$ cat config.mk
export PLATFORM = asap7
export DESIGN_NAME = port_deser_flat
export DESIGN_NICKNAME = d
export VERILOG_FILES = /design/src/rtl/router_pkg.sv /design/src/rtl/port_deser_if.sv /design/src/rtl/router_fifo.sv /design/src/rtl/port_deser.sv /design/src/flat_wrapper.sv
export SDC_FILE = /design/constraint.sdc
export NUM_CORES = 1
export LEC_CHECK = 0
export ABC_AREA = 1
export BUFFER_PORTS_ARGS = -buffer_cell BUFx3_ASAP7_75t_R
export CAP_MARGIN = 30
export CORE_MARGIN = 3
export CORE_UTILIZATION = 63
export CORNER = BC
export DETAILED_ROUTE_END_ITERATION = 8
export GPL_TIMING_DRIVEN = 0
export PLACE_DENSITY_LB_ADDON = 0.2
export SLEW_MARGIN = 20
export SYNTH_ARGS = -nofsm -noshare
export SYNTH_HDL_FRONTEND = slang
export SYNTH_SLANG_ARGS = --single-unit
$ cat constraint.sdc
# times in ps, capacitances in fF
create_clock -name clk -period 261 [get_ports clk]
set_input_delay 26.1 -clock clk [delete_from_list [all_inputs] [get_ports clk]]
set_output_delay 26.1 -clock clk [all_outputs]
set_load 10 [all_outputs]
$ cat src/rtl/router_pkg.sv
// rtl/router_pkg.sv - shared router widths, FIFO entry layout and deserializer states
package router_pkg;

  localparam int BYTE_W  = 8;
  localparam int NPORTS  = 16;
  localparam int ENTRY_W = BYTE_W + 2;

  // FIFO entry: {err, eop, data}
  typedef struct packed {
    logic              err;
    logic              eop;
    logic [BYTE_W-1:0] data;
  } entry_t;

  typedef enum logic {
    IDLE = 1'b0,
    RECV = 1'b1
  } state_t;

endpackage

$ cat src/rtl/port_deser_if.sv
// rtl/port_deser_if.sv - byte output handshake between a port deserializer and its consumer
import router_pkg::*;

interface port_deser_if;

  logic              out_valid;
  logic              out_ready;
  logic [BYTE_W-1:0] out_data;
  logic              out_eop;
  logic              out_err;

  modport master (
    output out_valid,
    output out_data,
    output out_eop,
    output out_err,
    input  out_ready
  );

  modport slave (
    input  out_valid,
    input  out_data,
    input  out_eop,
    input  out_err,
    output out_ready
  );

endinterface

$ cat src/rtl/router_fifo.sv
// rtl/router_fifo.sv - synchronous first-word fall-through FIFO with wrap-bit pointers
module router_fifo #(
  parameter int WIDTH = 10,
  parameter int DEPTH = 8
) (
  input  logic             clk,
  input  logic             reset,
  input  logic             wr_en,
  input  logic [WIDTH-1:0] wr_data,
  output logic             full,
  input  logic             rd_en,
  output logic [WIDTH-1:0] rd_data,
  output logic             empty
);

  localparam int AW = $clog2(DEPTH);

  logic [WIDTH-1:0] mem [DEPTH];
  logic [AW:0]      wr_ptr;
  logic [AW:0]      rd_ptr;
  logic             do_wr;
  logic             do_rd;

  assign empty = (wr_ptr == rd_ptr);
  assign full  = (wr_ptr[AW] != rd_ptr[AW]) && (wr_ptr[AW-1:0] == rd_ptr[AW-1:0]);

  // A write while full is still taken when the head leaves in the same cycle.
  assign do_rd = rd_en && !empty;
  assign do_wr = wr_en && (!full || rd_en);

  assign rd_data = mem[rd_ptr[AW-1:0]];

  always_ff @(posedge clk) begin
    if (reset) begin
      wr_ptr <= '0;
      rd_ptr <= '0;
      for (int i = 0; i < DEPTH; i++) begin
        mem[i] <= '0;
      end
    end else begin
      if (do_wr) begin
        mem[wr_ptr[AW-1:0]] <= wr_data;
        wr_ptr              <= wr_ptr + (AW+1)'(1);
      end
      if (do_rd) begin
        rd_ptr <= rd_ptr + (AW+1)'(1);
      end
    end
  end

endmodule

$ cat src/rtl/port_deser.sv
// rtl/port_deser.sv - per-port serial receive stage: byte assembly, end tagging, byte FIFO
import router_pkg::*;

module port_deser #(
  parameter int FIFO_DEPTH = 8
) (
  input  logic                clk,
  input  logic                reset,
  input  logic                frame_n,
  input  logic                valid_n,
  input  logic                din,
  port_deser_if.master        out,
  output logic                overflow,
  output logic [7:0]          pkt_count
);

  state_t            state_q;
  state_t            state_n;
  logic [BYTE_W-1:0] sr_q;
  logic [BYTE_W-1:0] sr_next;
  logic [2:0]        bcnt_q;
  logic [3:0]        nbits;
  logic              accept;
  logic              end_cycle;
  logic              byte_done;
  logic              push;
  entry_t            push_entry;
  entry_t            head;
  logic              fifo_full;
  logic              fifo_empty;
  logic              pop;

  always_ff @(posedge clk) begin
    if (reset) begin
      state_q <= IDLE;
    end else begin
      state_q <= state_n;
    end
  end

  always_comb begin
    state_n = state_q;
    case (state_q)
      IDLE:    if (!frame_n) state_n = RECV;
      RECV:    if (frame_n)  state_n = IDLE;
      default: state_n = IDLE;
    endcase
  end

  // The bit presented in the start cycle counts; an end cycle folds in its own bit.
  always_comb begin
    accept    = !valid_n && ((state_q == RECV) || !frame_n);
    end_cycle = (state_q == RECV) && frame_n;
    sr_next   = sr_q;
    if (accept) begin
      sr_next[bcnt_q] = din;
    end
    nbits           = {1'b0, bcnt_q} + {3'b000, accept};
    byte_done       = (nbits == 4'd8);
    push            = end_cycle || byte_done;
    push_entry.data = sr_next;
    push_entry.eop  = end_cycle;
    push_entry.err  = end_cycle && !byte_done;
  end

  // sr is cleared after every push so short tails come out zero-padded.
  always_ff @(posedge clk) begin
    if (reset) begin
      sr_q      <= '0;
      bcnt_q    <= '0;
      overflow  <= 1'b0;
      pkt_count <= '0;
    end else begin
      if (push) begin
        sr_q   <= '0;
        bcnt_q <= '0;
      end else if (accept) begin
        sr_q   <= sr_next;
        bcnt_q <= bcnt_q + 3'd1;
      end
      if (end_cycle) begin
        pkt_count <= pkt_count + 8'd1;
      end
      if (push && fifo_full && !pop) begin
        overflow <= 1'b1;
      end
    end
  end

  assign pop = out.out_valid && out.out_ready;

  router_fifo #(
    .WIDTH (ENTRY_W),
    .DEPTH (FIFO_DEPTH)
  ) u_fifo (
    .clk     (clk),
    .reset   (reset),
    .wr_en   (push),
    .wr_data (push_entry),
    .full    (fifo_full),
    .rd_en   (pop),
    .rd_data (head),
    .empty   (fifo_empty)
  );

  assign out.out_valid = !fifo_empty;
  assign out.out_data  = head.data;
  assign out.out_eop   = head.eop;
  assign out.out_err   = head.err;

endmodule

$ cat src/flat_wrapper.sv
// flat-port wrapper written by rule: the top's interface ports become plain ports
module port_deser_flat 
#(
  parameter int FIFO_DEPTH = 8
)
  (clk, reset, frame_n, valid_n, din, overflow, pkt_count, out_out_valid, out_out_data, out_out_eop, out_out_err, out_out_ready);
  port_deser_if out_i ();
  input  logic clk;
  input  logic reset;
  input  logic frame_n;
  input  logic valid_n;
  input  logic din;
  output logic overflow;
  output logic [7:0] pkt_count;
  output wire logic [$bits(out_i.out_valid)-1:0] out_out_valid;
  output wire logic [$bits(out_i.out_data)-1:0] out_out_data;
  output wire logic [$bits(out_i.out_eop)-1:0] out_out_eop;
  output wire logic [$bits(out_i.out_err)-1:0] out_out_err;
  input wire logic [$bits(out_i.out_ready)-1:0] out_out_ready;
  assign out_out_valid = out_i.out_valid;
  assign out_out_data = out_i.out_data;
  assign out_out_eop = out_i.out_eop;
  assign out_out_err = out_i.out_err;
  assign out_i.out_ready = out_out_ready;
  port_deser #(.FIFO_DEPTH(FIFO_DEPTH)) u_core (.clk(clk), .reset(reset), .frame_n(frame_n), .valid_n(valid_n), .din(din), .out(out_i), .overflow(overflow), .pkt_count(pkt_count));
endmodule
Yosys cells after proc, flatten, opt, wreduce, memory -nomap -nowiden
Memories as Yosys holds them, arrays and structs flattened. A register that Yosys moved wholly into a read port is not among the register bits.
Cells that the tools add are included.

operators by class
  equality and inequality tests = 4
  add/subtract/negate cells = 5
  muxes and demuxes = 15
  magnitude comparators = 2
  reduce and logical (&&, ||, !) cells = 21

operator list
  operator             number
  $logic_and 1x1->1    10
  $mux 10              1
  $reduce_or 10->1     1
  $mux 3               3
  $add 4x1->4 const B  2
  $add 8x1->8 const B  1
  $bwmux 8             1
  $mux 1               8
  $mux 8               1
  $logic_not 1->1      6
  $add 3x1->4          1
  $eq 4x4->1           1
  $eq 4x4->1 const B   1
  $lt 3x4->1 const B   1
  $add 3x1->3 const B  1
  $demux 1 s3          1
  $eq 3x3->1           1
  $ge 3x1->1 const B   1
  $logic_or 1x1->1     3
  $reduce_or 2->1      1
  $ne 1x1->1           1

storage, ports and cells
  memories kept = 1
  word-level logic and storage cells = 55
  register bits = 29
  bits in writable memories = 80
  output and inout bits = 20
  input port bits = 6

memory list
  memory             depth  bits a word  read ports  clocked after memory_dff  wr ports  RTL line           text
  u_core.u_fifo.mem  8      10           1           1                         8         router_fifo.sv:18  logic [WIDTH-1:0] mem [DEPTH];

Logic depth before layout (Yosys ltp)
  word-level depth = 12
  depth in mapped cells = 11
  mapped depth without buffers = 9

Cells and area by module
Synthesis repeated with hierarchy kept, for this count alone.

unflattened totals
  cells, all modules = 788
  area total of the unflattened synthesis = 94.580 sq um

by module, submodules not included
  module       area each (sq um)  times used  cells each  seq. area each (sq um)
  router_fifo  78.557             1           655         26.536
  port_deser   16.023             1           133         6.124

Worst setup path after synthesis
OpenSTA, ideal clock, no wires.

  kind = reg-to-reg
  start point = reg u_core.bcnt_q[2]
  end point = mem u_core.u_fifo.mem[2][9]
  required time = 245.7 ps
  setup time = 15.3 ps
  clock period less this slack = 205.1 ps
  slack = 55.9 ps
  data arrival time = 189.8 ps
  path buffers = 2
  stages on the path, launching flop included = 10
  cell sequence = DFFHQNx1 > NOR2x1 > INVx1 > OAI21x1 > OAI21x1 > BUFx6f > NOR2x2 > BUFx4f > NAND3x1 > NAND2x2

RTL lines
  element                 RTL line           text
  start, declared         port_deser.sv:21   logic [2:0] bcnt_q;
  start signal, assigned  port_deser.sv:79   bcnt_q <= bcnt_q + 3'd1;
  end, declared           router_fifo.sv:18

==> impl_metrics.json <==
{
  "status": "finished clean",
  "r2r_cells": 9,
  "timing_worst_setup_path_type": "reg -> out",
  "fp.dieH_um": 18.7,
  "cts_buffers": 9,
  "syn_area_um2": 102,
  "yosys_warnings": 1,
  "slowest_stage": "DFFHQNx2",
  "first_pass_iters": 3,
  "r2r_end": "u_core.u_fifo.mem[2][4]",
  "antennaDiodeCount": 0,
  "path_cells": "BUFx2, AO21x1, AO21x1, AO21x1, NAND2x1, BUFx4f",
  "worstReg2RegStart": "u_core.bcnt_q[2]",
  "worstMarginPinSlew_ps": 104,
  "ioPinCount": 26,
  "drc": 0,
  "avgSynthCellArea_um2": 0.136,
  "fill_cells": 813,
  "finalSetupViolations": 0,
  "fp.coreArea_um2": 157,
  "synthFlopType": "DFFHQNx1",
  "nets": 793,
  "cp_common_cell": "AO21x1",
  "finClkSkew_ps": 3.19,
  "yosysSeqAreaShare": 0.321,
  "critPathRequiredTime_ps": 235,
  "wirelength_mm": 1.81,
  "grt_overflow": 0,
  "area_delta_synth_final_pct": 6.74,
  "wl_per_cell_um": 2.05,
  "initial_core_util": 0.648,
  "drive_above_1_share": 0.325,
  "min_path_type": "in -> reg",
  "clkLatencyLatePin_ps": 51,
  "htreeDepth": 3,
  "dieWidth_um": 18.7,
  "cpPeakStageDelay_ps": 55,
  "holdPathStages": 4,
  "place_ws_ps": 38.6,
  "slew_headroom": 0.676,
  "setup-tns-final_ps": 0,
  "peakVddDrop_uv": 3640,
  "dieArea_um2": 350,
  "worstSetupStartpointType": "flop",
  "cp-end-kind": "output pin",
  "ys_async_sr_fraction": 0,
  "cp-endpoint": "out_out_data[5]",
  "cts.sinks": 112,
  "fin_crit_ps": 253,
  "cts_tree": "built",
  "vias": 5893,
  "grt_pass1_vias": 5773,
  "max_cap_viol_count": 0,
  "grt_max_degree": 17,
  "rsz0062_at_grt": "no",
  "clk_pin_slew_ps": 22,
  "root_buffer": "BUFx4",
  "arrival_ps": 227,
  "clk_path_buf_depth": 2,
  "max_freq_ghz": 3.95,
  "finalPower_mw": 1.16,
  "seq_area_um2": 32.7,
  "worst_slack_ps": 7.82,
  "rrSetupSlack_ps": 36,
  "portBuffers": 24,
  "detail_route.iter0.violations": 88,
  "track_usage": 0.0647,
  "final_max_slew_viol_count": 0,
  "gp_congestion": 0.558,
  "ys_ff_latch": 112,
  "hold_viol": 0,
  "drt-vias-per-instance": 6.67,
  "final_antenna_net_count": 0,
  "synth_fp_nets": 755,
  "crit_fanout": 10,
  "multi_input_area_um2": 59.2,
  "finalCritPeriodShare": 0.970,
  "p_leak_nw": 72.5,
  "synth_cell_types": 24,
  "synthCells": 749,
  "hpwl_mm": 1.39,
  "power_density_mw_per_mm2": 10700,
  "grt_pass1_wl_mm": 2.90,
  "rows": 46
}
## placed cells by master, fill, tap and decap left out, types with 16 or more instances in the layout
cell type / n
AND2x2: 17
AO21x1: 112
AOI21x1: 16
BUFx2: 27
BUFx3: 23
DFFHQNx1: 111
INVx1: 100
NAND2x1: 50
NAND2x2: 126
NAND3x1: 90
NOR2x1: 24
## how the worst min path moves through the flow
stage	from	endpoint	slack, ps
final	valid_n	u_core.bcnt_q[0]	4
after global routing	frame_n	u_core.state_q	2
after CTS	valid_n	u_core.bcnt_q[0]	2
after detailed placement	u_core.u_fifo.mem[4][9]	u_core.u_fifo.mem[4][9]	35
after global placement	u_core.u_fifo.mem[4][8]	u_core.u_fifo.mem[4][8]	35
after floorplan	frame_n	u_core.state_q	23
## state kept, by name (all words and copies together), names as in the netlist, named ones only
signal / count
u_core.bcnt_q: 3
u_core.overflow: 1
u_core.pkt_count: 8
u_core.sr_q: 8
u_core.state_q: 1
u_core.u_fifo.mem: 80
u_core.u_fifo.rd_ptr: 4
u_core.u_fifo.wr_ptr: 4
## where the power goes
group	leakage [nW]	internal, mW	switching [mW]
Combinational	52.7	0.0553	0.109
Clock	1.23	0.136	0.211
Sequential	18.5	0.648	0.00494
Total	72.5	0.840	0.325
## through the flow
stage,util,cells,hold WS (ps),area [um2]
5_1_grt,0.691,883,2.02,108
3_3_place_gp,0.678,865,34.7,106
4_1_cts,0.690,883,1.95,108
2_1_floorplan,-,749,22.5,102
3_5_place_dp,0.678,865,35.1,106
6_report,0.691,883,4.09,108
## Yosys cell counts (4+ instances only)
master	number	area [um2]
NAND2x2	126	18.4
AO21x1	112	9.80
DFFHQNx1	112	32.7
INVx1	101	4.42
NAND3x1	90	14.4
NAND2x1	50	4.37
BUFx2	25	1.82
NOR2x1	24	2.10
AND2x2	17	1.49
AOI21x1	16	1.87
OAI21x1	14	1.63
AND3x1	13	1.14
NOR2x2	10	1.46
BUFx12f	8	2.10
XOR2x2	7	1.12
OA21x2	6	0.612
BUFx6f	4	0.583
## critical path: cells and delay by family (launching register included)
kind / cells / cell delay, ps
AO/OA/AOI/OAI: 3 / 53
buffers and inverters: 2 / 49
flip-flops: 1 / 55
AND/OR/NAND/NOR: 1 / 13
## cell type report
cell class / instances / area share
repair buffers: 27 / 0.0224
multi-input cells: 490 / 0.546
inverters: 104 / 0.0430
flip-flops and latches: 112 / 0.301
well taps: 92 / 0.0247
clock inverters: 2 / 0.00134
plain buffers: 43 / 0.0480
clock buffers: 13 / 0.0134
## logic make-up (layout without fill, tap and decap cells)
logic type	count (synthesis)	in the layout	synth area share
DFF	112	112	0.321
buffers and inverters	147	189	0.0960
xor gates and xnor gates	10	10	0.0161
and+or+nand+nor	332	332	0.430
AOI/OAI and AO/OA	148	148	0.137
## metal layers
| metal | vias up | GRT usage | routed length (um) |
|---|---|---|---|
| M7 | - | 0 | 0 |
| M6 | 0 | 0 | 0 |
| M5 | 0 | 0.0162 | 29 |
| M4 | 19 | 0.0211 | 147 |
| M3 | 196 | 0.136 | 922 |
| M2 | 3249 | 0.139 | 715 |
| M1 | 2429 | - | - |
## repair_timing
| item | CTS | global route |
|---|---|---|
| setup buffers | 0 | 0 |
| resized for setup | 4 | 7 |
| endpoints found under the setup margin | 10 | 8 |
| hold buffers | 3 | 0 |
| pin swaps | 0 | 0 |
| endpoints found under the hold margin | 6 | 0 |
Power figures use the tool's default switching activity.
